`src/rtl/latch_bank_write_ctrl_pkg.sv`:
```
// Shared definitions for the latch bank write controller.
//   state_e : sequencer states, IDLE -> SETUP -> PULSE -> HOLD
//   op_e    : captured operation, write data or clear lane(s)
//   idx_width() : width of a lane index, never below 1 bit
package latch_bank_write_ctrl_pkg;

  typedef enum logic [1:0] {
    S_IDLE  = 2'd0,
    S_SETUP = 2'd1,
    S_PULSE = 2'd2,
    S_HOLD  = 2'd3
  } state_e;

  typedef enum logic {
    OP_WRITE = 1'b0,
    OP_CLR   = 1'b1
  } op_e;

  function automatic int idx_width(input int n);
    return (n > 1) ? $clog2(n) : 1;
  endfunction

endpackage

```
`src/rtl/latch_bank_write_ctrl_if.sv`:
```
// Request / latch-bank bus of the latch bank write controller.
//   master : request source (req_valid, req_way, req_data, req_clr, clr_all)
//            and observer of status and latch drive signals
//   slave  : the controller
// Handshake: a request transfers on a rising edge where req_valid and
// req_ready are both 1; req_ready is registered and never depends on
// req_valid in the same cycle. clr_all needs no valid, it is taken on any
// edge where req_ready is 1 and wins over a simultaneous req_valid.
interface latch_bank_write_ctrl_if
  import latch_bank_write_ctrl_pkg::*;
#(
  parameter int WAY  = 3,
  parameter int WIRE = 8,
  parameter int IW   = idx_width(WAY)
);
  logic                  req_valid;
  logic                  req_ready;
  logic [IW-1:0]         req_way;
  logic [WIRE-1:0]       req_data;
  logic                  req_clr;
  logic                  clr_all;
  logic                  done;
  logic                  err;
  logic [WAY*WIRE-1:0]   lat_d;
  logic [WAY-1:0]        lat_en;
  logic [WAY-1:0]        lat_rst;

  modport master (
    output req_valid, req_way, req_data, req_clr, clr_all,
    input  req_ready, done, err, lat_d, lat_en, lat_rst
  );

  modport slave (
    input  req_valid, req_way, req_data, req_clr, clr_all,
    output req_ready, done, err, lat_d, lat_en, lat_rst
  );
endinterface

```
`src/rtl/latch_bank_write_ctrl_pulse_counter.sv`:
```
// Loadable down-counter timing the PULSE phase.
//   clk, rst  : clock, synchronous active-high reset
//   load_i    : load load_val_i (wins over dec_i)
//   dec_i     : decrement, saturating at zero
//   load_val_i: value to load
//   zero_o    : count is zero
module latch_bank_write_ctrl_pulse_counter #(
  parameter int W = 1
) (
  input  logic         clk,
  input  logic         rst,
  input  logic         load_i,
  input  logic         dec_i,
  input  logic [W-1:0] load_val_i,
  output logic         zero_o
);
  logic [W-1:0] cnt_q, cnt_d;

  always_comb begin
    cnt_d = cnt_q;
    if (load_i)                   cnt_d = load_val_i;
    else if (dec_i && cnt_q != '0) cnt_d = cnt_q - W'(1);
  end

  always_ff @(posedge clk) begin
    if (rst) cnt_q <= '0;
    else     cnt_q <= cnt_d;
  end

  assign zero_o = (cnt_q == '0);
endmodule

```
`src/rtl/latch_bank_write_ctrl.sv`:
```
// Write sequencer for a bank of WAY transparent latches, WIRE bits each.
// Each accepted request runs SETUP (data bus update), PULSE (PULSE_LEN
// cycles of lat_en or lat_rst on the target lanes) and HOLD (done). Every
// latch-facing output comes straight from a flop, one cycle behind the
// state that produced it, so lat_d settles a cycle before a gate opens and
// stays put a cycle after it closes.
//   clk, rst    : clock, synchronous active-high reset
//   bus (slave) : request handshake, status pulses, latch drive
//   dbg_state_o : current sequencer state
module latch_bank_write_ctrl
  import latch_bank_write_ctrl_pkg::*;
#(
  parameter int WAY       = 3,
  parameter int WIRE      = 8,
  parameter int PULSE_LEN = 1
) (
  input  logic                   clk,
  input  logic                   rst,
  latch_bank_write_ctrl_if.slave bus,
  output state_e                 dbg_state_o
);
  localparam int IW = idx_width(WAY);
  localparam int CW = $clog2(PULSE_LEN + 1);

  state_e               state_q, state_d;
  op_e                  op_q, op_d;
  logic [WAY-1:0]       mask_q, mask_d;
  logic [WIRE-1:0]      data_q, data_d;
  logic                 oor_q, oor_d;
  logic                 ready_q, ready_d;
  logic [WAY*WIRE-1:0]  lat_d_q, lat_d_d;
  logic [WAY-1:0]       lat_en_q, lat_en_d;
  logic [WAY-1:0]       lat_rst_q, lat_rst_d;
  logic                 done_q, done_d;
  logic                 err_q, err_d;
  logic [WAY-1:0]       way_mask;
  logic                 cnt_zero;

  // One-hot lane decode; an out-of-range index matches no lane.
  always_comb begin
    way_mask = '0;
    for (int i = 0; i < WAY; i++) way_mask[i] = (bus.req_way == IW'(i));
  end

  // Loaded with PULSE_LEN-1 while in SETUP so PULSE lasts PULSE_LEN cycles.
  latch_bank_write_ctrl_pulse_counter #(.W(CW)) u_cnt (
    .clk        (clk),
    .rst        (rst),
    .load_i     (state_q == S_SETUP),
    .dec_i      (state_q == S_PULSE),
    .load_val_i (CW'(PULSE_LEN - 1)),
    .zero_o     (cnt_zero)
  );

  always_comb begin
    state_d   = state_q;
    op_d      = op_q;
    mask_d    = mask_q;
    data_d    = data_q;
    oor_d     = oor_q;
    lat_d_d   = lat_d_q;
    lat_en_d  = '0;
    lat_rst_d = '0;
    done_d    = 1'b0;
    err_d     = 1'b0;
    case (state_q)
      S_IDLE: begin
        // ready_q is low for one cycle after reset and after HOLD.
        if (ready_q) begin
          if (bus.clr_all) begin
            op_d    = OP_CLR;
            mask_d  = '1;
            oor_d   = 1'b0;
            state_d = S_SETUP;
          end else if (bus.req_valid) begin
            op_d    = bus.req_clr ? OP_CLR : OP_WRITE;
            mask_d  = way_mask;
            data_d  = bus.req_data;
            oor_d   = ~|way_mask;
            state_d = S_SETUP;
          end
        end
      end
      S_SETUP: begin
        for (int i = 0; i < WAY; i++)
          if (mask_q[i]) lat_d_d[i*WIRE +: WIRE] = (op_q == OP_CLR) ? '0 : data_q;
        state_d = S_PULSE;
      end
      S_PULSE: begin
        if (op_q == OP_WRITE) lat_en_d  = mask_q;
        else                  lat_rst_d = mask_q;
        if (cnt_zero) state_d = S_HOLD;
      end
      default: begin
        done_d  = 1'b1;
        err_d   = oor_q;
        state_d = S_IDLE;
      end
    endcase
    ready_d = (state_q == S_IDLE) && (state_d == S_IDLE);
  end

  always_ff @(posedge clk) begin
    if (rst) begin
      state_q   <= S_IDLE;
      op_q      <= OP_WRITE;
      mask_q    <= '0;
      data_q    <= '0;
      oor_q     <= 1'b0;
      ready_q   <= 1'b0;
      lat_d_q   <= '0;
      lat_en_q  <= '0;
      lat_rst_q <= '1;
      done_q    <= 1'b0;
      err_q     <= 1'b0;
    end else begin
      state_q   <= state_d;
      op_q      <= op_d;
      mask_q    <= mask_d;
      data_q    <= data_d;
      oor_q     <= oor_d;
      ready_q   <= ready_d;
      lat_d_q   <= lat_d_d;
      lat_en_q  <= lat_en_d;
      lat_rst_q <= lat_rst_d;
      done_q    <= done_d;
      err_q     <= err_d;
    end
  end

  assign bus.req_ready = ready_q;
  assign bus.lat_d     = lat_d_q;
  assign bus.lat_en    = lat_en_q;
  assign bus.lat_rst   = lat_rst_q;
  assign bus.done      = done_q;
  assign bus.err       = err_q;
  assign dbg_state_o   = state_q;
endmodule

```
`src/flat_wrapper.sv`:
```
// flat-port wrapper written by rule: the top's interface ports become plain ports
module latch_bank_write_ctrl_flat import latch_bank_write_ctrl_pkg::*;
#(
  parameter int WAY       = 3,
  parameter int WIRE      = 8,
  parameter int PULSE_LEN = 1
)
  (clk, rst, dbg_state_o, bus_req_valid, bus_req_way, bus_req_data, bus_req_clr, bus_clr_all, bus_req_ready, bus_done, bus_err, bus_lat_d, bus_lat_en, bus_lat_rst);
  latch_bank_write_ctrl_if #(.WAY(WAY), .WIRE(WIRE)) bus_i ();
  input  logic clk;
  input  logic rst;
  output state_e dbg_state_o;
  input wire logic [$bits(bus_i.req_valid)-1:0] bus_req_valid;
  input wire logic [$bits(bus_i.req_way)-1:0] bus_req_way;
  input wire logic [$bits(bus_i.req_data)-1:0] bus_req_data;
  input wire logic [$bits(bus_i.req_clr)-1:0] bus_req_clr;
  input wire logic [$bits(bus_i.clr_all)-1:0] bus_clr_all;
  output wire logic [$bits(bus_i.req_ready)-1:0] bus_req_ready;
  output wire logic [$bits(bus_i.done)-1:0] bus_done;
  output wire logic [$bits(bus_i.err)-1:0] bus_err;
  output wire logic [$bits(bus_i.lat_d)-1:0] bus_lat_d;
  output wire logic [$bits(bus_i.lat_en)-1:0] bus_lat_en;
  output wire logic [$bits(bus_i.lat_rst)-1:0] bus_lat_rst;
  assign bus_i.req_valid = bus_req_valid;
  assign bus_i.req_way = bus_req_way;
  assign bus_i.req_data = bus_req_data;
  assign bus_i.req_clr = bus_req_clr;
  assign bus_i.clr_all = bus_clr_all;
  assign bus_req_ready = bus_i.req_ready;
  assign bus_done = bus_i.done;
  assign bus_err = bus_i.err;
  assign bus_lat_d = bus_i.lat_d;
  assign bus_lat_en = bus_i.lat_en;
  assign bus_lat_rst = bus_i.lat_rst;
  latch_bank_write_ctrl #(.WAY(WAY), .WIRE(WIRE), .PULSE_LEN(PULSE_LEN)) u_core (.clk(clk), .rst(rst), .bus(bus_i), .dbg_state_o(dbg_state_o));
endmodule
```
`config.mk`:
```
export PLATFORM = ihp-sg13g2
export DESIGN_NAME = latch_bank_write_ctrl_flat
export DESIGN_NICKNAME = d
export VERILOG_FILES = /design/src/rtl/latch_bank_write_ctrl_pkg.sv /design/src/rtl/latch_bank_write_ctrl_if.sv /design/src/rtl/latch_bank_write_ctrl_pulse_counter.sv /design/src/rtl/latch_bank_write_ctrl.sv /design/src/flat_wrapper.sv
export SDC_FILE = /design/constraint.sdc
export NUM_CORES = 1
export LEC_CHECK = 0
export BUFFER_PORTS_ARGS = -buffer_cell sg13g2_buf_2
export CAP_MARGIN = 30
export CORE_UTILIZATION = 55
export DETAILED_ROUTE_END_ITERATION = 10
export PLACE_DENSITY = 0.82
export SLEW_MARGIN = 20
export SYNTH_ARGS = -nofsm -noshare
export SYNTH_HDL_FRONTEND = slang
export SYNTH_SLANG_ARGS = --single-unit
```
`constraint.sdc`:
```
create_clock -name clk -period 1.6 [get_ports clk]
set_clock_uncertainty 0.2 [all_clocks]
set_input_delay 0.08 -clock clk [delete_from_list [all_inputs] [get_ports clk]]
set_output_delay 0.08 -clock clk [all_outputs]
set_load 0.05 [all_outputs]
```
==> results of run 1 <==
==> worst max-delay path, stage by stage <==
cell           delay (ps)
dlygate4sd3_1         340
buf_2                  90
or2_1                  90
nand3_1               100
buf_4                 110
a221oi_1              170
dlygate4sd3_1         410
==> metrics by stage <==
stage | hold WS [ps] | instances | area (sq um) | util, %
floorplan | -4.88 | 262 | 4310 | -
global placement | 62.5 | 317 | 4770 | 67.9
detailed placement | 65.7 | 317 | 4770 | 67.9
CTS | 78.6 | 353 | 5260 | 74.9
global route | 112 | 354 | 5270 | 75.0
finish | 94.1 | 354 | 5270 | 75.0
==> cell type report <==
type	instances	area, sq um
Sequential cell	49	2400
Fill cell	310	1760
Multi-Input combinational cell	141	1370
Timing Repair Buffer	90	924
Tie cell	49	356
Clock buffer	9	131
Inverter	9	49.0
Clock inverter	7	38.1
==> routing by layer <==
| layer | track usage, % | up-vias |
|---|---|---|
| Metal2 | 19.3 | 765 |
| Metal4 | 0 | 0 |
| Metal3 | 11.2 | 27 |
| Metal5 | 0 | - |
| Metal1 | - | 962 |
==> cell usage after synthesis, types with 4 or more instances <==
master     n
buf_2      9
dfrbpq_1  49
nor2b_1   24
nor2_1     4
inv_1      9
nand2_1   28
or2_1      4
buf_1      4
a21oi_1   25
nand2b_1  24
and2_1     5
a221oi_1   4
mux2_1     7
==> registers in the layout, indices dropped and copies added, names as in the netlist <==
signal                count
u_core.bus.lat_d         24
u_core.data_q             8
u_core.bus.lat_en         3
u_core.bus.lat_rst        3
u_core.mask_q             3
u_core.dbg_state_o        2
u_core.bus.done           1
u_core.bus.err            1
u_core.bus.req_ready      1
u_core.oor_q              1
u_core.op_q               1
u_core.u_cnt.cnt_q        1
==> final timing paths <==
check / startpoint / endpoint / slack [ps] / cells after the start
worst max-delay path: bus_clr_all / u_core.mask_q[0]$_SDFFE_PP0P_ / 110 / 7
worst min-delay path: u_core.oor_q$_SDFFE_PP0P_ / u_core.bus.err$_SDFF_PP0_ / 90 / 1
worst max register to register: u_core.dbg_state_o[0]$_SDFF_PP0_ / u_core.mask_q[0]$_SDFFE_PP0P_ / 150 / 5
worst min register to register: u_core.oor_q$_SDFFE_PP0P_ / u_core.bus.err$_SDFF_PP0_ / 90 / 1
==> power groups by stage <==
stage,registers [W],clock network (W),logic (W)
after global routing,0.00182,0.000551,0.000471
after floorplan,0.00189,0,0.000212
after global placement,0.00183,0,0.000358
after CTS,0.00181,0.000501,0.000418
final,0.00182,0.000488,0.000435
after detailed placement,0.00184,0,0.000365
==> what timing repair did <==
item                                    in CTS  in global routing
hold endpoints to repair                    16                  0
hold buffers                                20                  0
endpoints found under the setup margin       0                  2
setup buffers                                0                  2
==> cell families after synthesis <==
logic type      Yosys count  synth area share [%]
xor+xnor                  1                 0.366
other cells               1                 0.183
mux                       9                  4.21
compound gates           32                  8.15
flops                    49                  60.6
simple gates             99                  21.9
buf+inv                  23                  4.62
==> run_results.csv, run 1 <==
group,metric,value,unit
drt,drtIter0Drc,134,
floorplan,die_area,0.0144,sq mm
clock_network,clockRootBuffer,"buf_4",
power_and_ir_drop,p_sw,0.000550,W
sta,grt_setup_unrepaired,"no",
global_routing,grt_max_degree,9,
cells_and_area,area_delta_synth_final,33.0,%
placed_design,hpwl,5320,microns
global_routing,grt_pass1_vias,1890,
drt,wl_metal4,136,microns
yosys,synth_ff_type,"dfrbpq_1",
sta,hold_viol_final,0,
yosys,syn_area,0.00396,sq mm
drt,ant_nets,0,
setup_path,cp_data_required_time,1510,ps
power_and_ir_drop,ir_drop,6.38,mV
sta,drv_fanout,0,
cells_and_area,antenna_cells,0,
power_and_ir_drop,clkPwrFrac,17.8,%
drt,drt_first_pass_iters,4,
sta,clock.fmax,669,MHz
global_routing,grt.total_usage,7.39,%
yosys,seq_area_frac_synth,60.6,%
cells_and_area,final_common_cell,"buf_2",
drt,vias,1754,
clock_network,cts_tree,"done",
power_and_ir_drop,p_sw_share,20.1,%
power_and_ir_drop,p_int,0.00219,W
power_and_ir_drop,powerDensity,520,mW/mm^2
floorplan,rows,22,
sta,final.setup.tns,0,ps
placed_design,place_ws,391,ps
drt,drc,0,
cells_and_area,layout.nets,364,
setup_path,endpoint_kind,"register",
floorplan,io_pins,50,
power_and_ir_drop,p_comb_share,15.9,%
drt,wire_per_inst,20.4,microns
floorplan,die_h,120,microns
floorplan,core_area,0.00703,sq mm
floorplan,die_w,120,microns
drt,highest_layer,"Metal4",
yosys,synth.top_cells.by_area,"dfrbpq_1, a21oi_1, nand2b_1, nor2b_1, nand2_1",
power_and_ir_drop,pwr-share-seq,66.3,%
yosys,ys_warn_count,1,
clock_network,clk_latency,230,ps
power_and_ir_drop,p_leak,141,nW
clock_network,clk_pin_slew_worst_paths,50,ps
sta,final.setup.worst_slack,105,ps
setup_path,arrival,1410,ps
sta,finalCriticalPeriod,1490,ps
clock_network,htree_levels,3,
clock_network,cts_buffers,9,
yosys,syn_area_per_cell,18.5,sq um
clock_network,cts.sinks,49,
global_routing,grt_first_pass_wirelength,11700,microns
global_routing,grt_antenna_before_repair,0,
setup_path,worst-setup-path-type,"in2reg",
yosys,ys_ff_latch,49,
placed_design,portBuffers,49,
yosys,synth_top_cell_by_area,"dfrbpq_1",
drt,wirelength_metal2,4090,microns
setup_path,critPathLaunchType,"input port",
setup_path,crit_fanout,5,
sta,worst_slew_pin_slew,200,ps
outcome,status,"completed",
sta,setup_viol,0,
yosys,synthCells,214,
yosys,ys_types,25,
drt,wl_metal3,3000,microns
floorplan,nWellTaps,0,
cells_and_area,drive_gt1_share,18.1,%
clock_network,ctsLongestPathBuffers,2,
floorplan,start_util,56.4,%
placed_design,gp_congestion,0.509,
sta,drv_slew,0,
job,drv_cap,0,
drt,vias_per_cell,4.95,
global_routing,overflow,0,
min_path,hold_class,"reg2reg",
yosys,yosys.area.top_type_share,60.6,%
cells_and_area,final_cell_mix,"buf_2, dfrbpq_1, tiehi",
clock_network,cts_resized,0,
drt,wl,7220,microns
sta,period_share,93.4,%
sta,slew_headroom,92.0,%
power_and_ir_drop,finalPower,0.00274,W
(Power assumes the default switching activity.)
==> inputs of run 2 (changes only) <==
- CORE_UTILIZATION: 55 -> 45
- PLACE_DENSITY: 0.82 -> 0.69
==> run 2 against run 1 <==
Total power shrank 1.4%. Via count shrank 7.3%. Worst setup slack lost 4.8 ps. Worst hold slack lost 13 ps. Routed wire length shrank 7.0%. Combinational power shrank 6.9%. Critical path depth shrank 1. Global-route usage shrank 1.3 points. Critical path type unchanged. Largest cell class unchanged.
==> run_results.csv, run 2 (synthesized netlist as in run 1, its figures left out) <==
group,metric,value,unit
setup_path,critical_path.most_common_cell,"dlygate4sd3_1",
power_and_ir_drop,powerDensity,517,mW/mm^2
setup_path,path_delay_family,"buffers and inverters",
sta,final.setup.tns,0,ps
sta,setup_viol,0,
clock_network,cts.sinks,49,
sta,grt_setup_unrepaired,"no",
placed_design,gp_congestion,0.521,
drt,wirelength_metal2,3790,microns
placed_design,hpwl,5280,microns
job,drv_cap,0,
cells_and_area,antenna_cells,0,
cells_and_area,layout.nets,360,
power_and_ir_drop,p_leak,226,nW
drt,drtIter0Drc,91,
sta,slew_headroom,91.5,%
sta,clock.fmax,667,MHz
setup_path,critPathBufInv,3,
power_and_ir_drop,p_sw_share,19.5,%
placed_design,placed_cell_area,0.00476,sq mm
cells_and_area,finalNonFillerCells,350,
floorplan,start_util,46.9,%
clock_network,cts_setup_buffers,0,
setup_path,crit_fanout,5,
setup_path,path_depth,6,
drt,ant_nets,0,
power_and_ir_drop,pwr-share-seq,67.1,%
setup_path,crit_path_max_incr_delay,410,ps
sta,hold_viol_final,0,
floorplan,die_h,129,microns
clock_network,clk_pin_slew_worst_paths,50,ps
setup_path,critPathLaunchType,"input port",
power_and_ir_drop,finalPower,0.00270,W
min_path,hold_class,"reg2reg",
clock_network,clockRootBuffer,"buf_4",
sta,period_share,93.7,%
drt,wl,6720,microns
floorplan,nWellTaps,0,
floorplan,io_pins,50,
global_routing,overflow,0,
global_routing,grt_use_metal3,9.17,%
setup_path,reg2regPathDepth,4,
global_routing,grt.total_usage,6.11,%
setup_path,rrSetupSlack,150,ps
floorplan,core_area,0.00845,sq mm
setup_path,arrival,1410,ps
power_and_ir_drop,p_comb_share,15.0,%
placed_design,dp_cells,316,
cells_and_area,area_delta_synth_final,31.8,%
setup_path,crit_chain,"dlygate4sd3_1 > buf_2 > or2_1 > nand3_1 > a221oi_1 > dlygate4sd3_1",
power_and_ir_drop,clkPwrFrac,17.9,%
global_routing,grt_antenna_before_repair,0,
sta,drv_fanout,0,
setup_path,endpoint_kind,"register",
min_path,min_path_cells,1,
power_and_ir_drop,ir_drop,4.29,mV
global_routing,grt_max_degree,9,
drt,wl_metal4,94,microns
cells_and_area,largest_reg_flops,24,
clock_network,clk_latency,220,ps
placed_design,place_ws,312,ps
sta,finalCriticalPeriod,1500,ps
drt,vias_per_cell,4.65,
placed_design,portBuffers,49,
global_routing,metal2_usage,16.1,%
global_routing,use_metal4,0,%
power_and_ir_drop,p_sw,0.000527,W
global_routing,grt_pass1_vias,1779,
sta,drv_slew,0,
drt,wire_per_inst,19.2,microns
drt,wl_metal3,2830,microns
floorplan,rows,24,
power_and_ir_drop,p_int,0.00217,W
clock_network,ctsLongestPathBuffers,2,
sta,final.setup.worst_slack,101,ps
setup_path,cp_data_required_time,1510,ps
floorplan,die_w,129,microns
sta,worst_slew_pin_slew,214,ps
drt,drc,0,
cells_and_area,finalInstanceArea,0.00522,sq mm
global_routing,grt.busiest_layer,"Metal2",
drt,drt_first_pass_iters,4,
outcome,status,"completed",
clock_network,cts_tree,"done",
clock_network,cts_buffers,9,
global_routing,grt_first_pass_wirelength,11000,microns
drt,vias,1626,
clock_network,htree_levels,3,
floorplan,die_area,0.0166,sq mm
setup_path,worst-setup-path-type,"in2reg",
cells_and_area,drive_gt1_share,17.7,%
cells_and_area,final_cell_mix,"buf_2, dfrbpq_1, tiehi",
setup_path,crit_slowest_cell,"dlygate4sd3_1",
==> run 2: repair_timing <==
item | in CTS | in global routing
endpoints found under the setup margin | 0 | 1
gates resized for setup | 0 | 0
endpoints found under the hold margin | 17 | 0
hold buffers | 19 | 0
==> run 2: path summary, 6_finish.rpt <==
path / from / to
hold reg to reg: u_core.oor_q$_SDFFE_PP0P_ / u_core.bus.err$_SDFF_PP0_
setup / recovery: bus_clr_all / u_core.mask_q[0]$_SDFFE_PP0P_
setup reg to reg: u_core.dbg_state_o[0]$_SDFF_PP0_ / u_core.mask_q[0]$_SDFFE_PP0P_
hold / removal: u_core.oor_q$_SDFFE_PP0P_ / u_core.bus.err$_SDFF_PP0_
==> run 2: area by class of cell <==
class	count	area [sq um]
fillers	451	3230
clock buffers	9	131
inverters	9	49.0
clock inverters	7	38.1
multi-input cells	141	1370
repair buffers	86	876
tie cells	49	356
flip-flops and latches	49	2400
==> run 2: power by group through the flow <==
| stage | logic [W] | clock network, W | registers, W |
|---|---|---|---|
| floorplan | 0.000212 | 0 | 0.00189 |
| global placement | 0.000361 | 0 | 0.00183 |
| detailed placement | 0.000363 | 0 | 0.00184 |
| CTS | 0.000412 | 0.000509 | 0.00181 |
| global route | 0.000442 | 0.000558 | 0.00182 |
| finish | 0.000405 | 0.000484 | 0.00181 |
==> run 2: layer usage <==
layer	vias to the layer above	share of wire (%)
Metal5	-	0
Metal1	950	-
Metal2	660	56
Metal4	0	1.4
Metal3	16	42
==> run 2: through the flow <==
| step | utilization, % | hold WS (ps) |
|---|---|---|
| 2_1_floorplan | - | -4.88 |
| 3_3_place_gp | 56.3 | 64.9 |
| 3_5_place_dp | 56.3 | 68.8 |
| 4_1_cts | 62.0 | 83.0 |
| 5_1_grt | 61.8 | 97.4 |
| 6_report | 61.8 | 80.8 |
==> inputs of run 3 (changes only) <==
- SYNTH_HIERARCHICAL: default -> 1
==> run 3 against run 2 <==
Worst hold slack gained 6.7 ps. Via count grew 6.5%. Critical path depth shrank 2. Critical endpoint is now u_core/mask_q[1]$_SDFFE_PP0P_. Largest power group unchanged. Combinational power shrank 30%. First-iteration DRC count grew 19%. Register-to-register slack lost 40 ps. Largest cell class unchanged.
==> run_results.csv, run 3 <==
group,metric,value,unit
outcome,status,"completed",
sta,hold_viol_final,0,
setup_path,reg2regPathDepth,4,
drt,wl,7120,microns
placed_design,hpwl,5200,microns
sta,whs,87.5,ps
yosys,synth_top_cell_by_area,"dfrbpq_1",
drt,wire_per_inst,20.1,microns
drt,vias,1731,
global_routing,grt_antenna_before_repair,0,
global_routing,grt.total_usage,6.08,%
placed_design,gp_congestion,0.479,
setup_path,path_depth,4,
cells_and_area,area_delta_synth_final,29.9,%
sta,period_share,93.4,%
yosys,ys_warn_count,5,
global_routing,grt_max_degree,9,
sta,setup_viol,0,
clock_network,clockRootBuffer,"buf_4",
setup_path,timing.rr.end,"u_core/mask_q[1]$_SDFFE_PP0P_",
yosys,seq_area_frac_synth,59.4,%
setup_path,crit_chain,"buf_1 > or4_2 > a221oi_1 > dlygate4sd3_1",
global_routing,overflow,0,
sta,worst_slew_pin_slew,245,ps
floorplan,nWellTaps,0,
yosys,synth.top_cells.by_area,"dfrbpq_1, nand2b_1, a21oi_1, nor2b_1, nand2_1",
cells_and_area,drive_gt1_share,18.1,%
sta,final.setup.tns,0,ps
drt,vias_per_cell,4.89,
setup_path,crit_fanout,6,
setup_path,crit_path_max_incr_delay,400,ps
cells_and_area,layout.nets,364,
power_and_ir_drop,ir_drop,5.25,mV
floorplan,core_area,0.00853,sq mm
yosys,synth_ff_type,"dfrbpq_1",
floorplan,rows,24,
floorplan,die_h,130,microns
cells_and_area,utilization,61.5,%
clock_network,cts.sinks,49,
setup_path,cp_data_required_time,1510,ps
cells_and_area,largest_reg_flops,24,
clock_network,htree_levels,3,
sta,drv_fanout,0,
sta,finalCriticalPeriod,1490,ps
cells_and_area,antenna_cells,0,
setup_path,critPathLaunchType,"register",
job,drv_cap,0,
clock_network,clk_latency,230,ps
setup_path,worst-setup-path-type,"reg2reg",
setup_path,r2r_start,"u_core/dbg_state_o[1]$_SDFF_PP0_",
min_path,hold_class,"reg2reg",
drt,ant_nets,0,
floorplan,die_area,0.0168,sq mm
power_and_ir_drop,powerDensity,480,mW/mm^2
placed_design,portBuffers,49,
setup_path,cp-startpoint,"u_core/dbg_state_o[1]$_SDFF_PP0_",
setup_path,cp-endpoint,"u_core/mask_q[1]$_SDFFE_PP0P_",
global_routing,grt_first_pass_wirelength,11500,microns
setup_path,crit_slowest_cell,"dlygate4sd3_1",
yosys,synthCells,221,
power_and_ir_drop,finalPower,0.00252,W
yosys,yosys.area.top_type_share,59.4,%
yosys,ys_types,24,
yosys,synth.most_common_cell,"dfrbpq_1",
clock_network,ctsLongestPathBuffers,2,
floorplan,start_util,47.3,%
yosys,ys_ff_latch,49,
setup_path,rrSetupSlack,110,ps
setup_path,critPathBufInv,2,
global_routing,grt_pass1_vias,1790,
setup_path,path_delay_family,"buffers and inverters",
yosys,syn_area_per_cell,18.3,sq um
clock_network,cts_tree,"done",
floorplan,io_pins,50,
cells_and_area,final_cell_mix,"buf_2, dfrbpq_1, tiehi",
clock_network,cts_buffers,9,
sta,drv_slew,0,
sta,clock.fmax,669,MHz
power_and_ir_drop,p_leak,229,nW
yosys,synth_common_cells,"dfrbpq_1, nand2b_1, nand2_1",
sta,slew_headroom,90.2,%
floorplan,die_w,130,microns
drt,drc,0,
cells_and_area,nFillCells,464,
drt,drt_first_pass_iters,4,
setup_path,endpoint_kind,"register",
sta,grt_setup_unrepaired,"no",
yosys,syn_area,0.00404,sq mm
setup_path,arrival,1410,ps
cells_and_area,final_common_cell,"buf_2",
clock_network,clk_pin_slew_worst_paths,50,ps
drt,drtIter0Drc,108,
## run 3: through the flow
step           instances  setup slack (ps)  cell area, sq um
3_3_place_gp         319               355              4800
5_1_grt              354              67.7              5250
2_1_floorplan        268               342              4380
6_report             354               106              5250
4_1_cts              352              35.4              5240
3_5_place_dp         319               337              4800
## run 3: worst reg2reg max path, stage delays in order, from the launching register on
cell and delay [ps]:
dfrbpq_1 220, buf_1 130, or4_2 270, a221oi_1 160, dlygate4sd3_1 400
## run 3: cell families (layout without fill, tap and decap cells)
kind of cell | after synthesis | count (layout) | synth area share [%]
other | 3 | 50 | 0.539
and+or+nand+nor | 101 | 101 | 22.2
DFF | 49 | 49 | 59.4
buffers and inverters | 25 | 111 | 5.30
muxes | 9 | 9 | 4.13
AOI/OAI and AO/OA | 34 | 34 | 8.44
## run 3: worst min path at each step
| stage | start | slack [ps] | depth (start not counted) | end |
|---|---|---|---|---|
| after global placement | u_core/oor_q$_SDFFE_PP0P_ | 60 | 1 | u_core/bus.err$_SDFF_PP0_ |
| after detailed placement | u_core/oor_q$_SDFFE_PP0P_ | 80 | 1 | u_core/bus.err$_SDFF_PP0_ |
| after global routing | u_core/oor_q$_SDFFE_PP0P_ | 100 | 1 | u_core/bus.err$_SDFF_PP0_ |
| after CTS | u_core/oor_q$_SDFFE_PP0P_ | 90 | 1 | u_core/bus.err$_SDFF_PP0_ |
| after floorplan | bus_req_clr | -5 | 2 | u_core/op_q$_SDFFE_PP0P_ |
| final | u_core/oor_q$_SDFFE_PP0P_ | 90 | 1 | u_core/bus.err$_SDFF_PP0_ |
## run 3: final cells by class
type | count | area (sq um) | share of cell area [%]
Tie cell | 50 | 363 | 6.92
Inverter | 9 | 49.0 | 0.934
Sequential cell | 49 | 2400 | 45.7
Timing Repair Buffer | 86 | 862 | 16.4
Clock inverter | 7 | 38.1 | 0.726
Clock buffer | 9 | 131 | 2.49
Multi-Input combinational cell | 144 | 1400 | 26.8
## run 3: layer usage
metal / routed length, microns / global-route usage (%) / share of wire [%] / up-vias
Metal5: 0 / 0 / 0 / -
Metal4: 180 / 0 / 2.5 / 0
Metal1: - / - / - / 963
Metal2: 3890 / 15.9 / 55 / 741
Metal3: 3050 / 9.27 / 43 / 27
## run 3: what timing repair did
action	in CTS	in global routing
setup buffers	0	3
gates resized for setup	0	0
hold buffers	17	0
endpoints found under the hold margin	18	0
endpoints found under the setup margin	0	2
## run 3: report_power, final
part,internal (W),switching [W]
registers,0.00172,0.0000266
logic,0.000132,0.000150
clock network,0.000220,0.000268
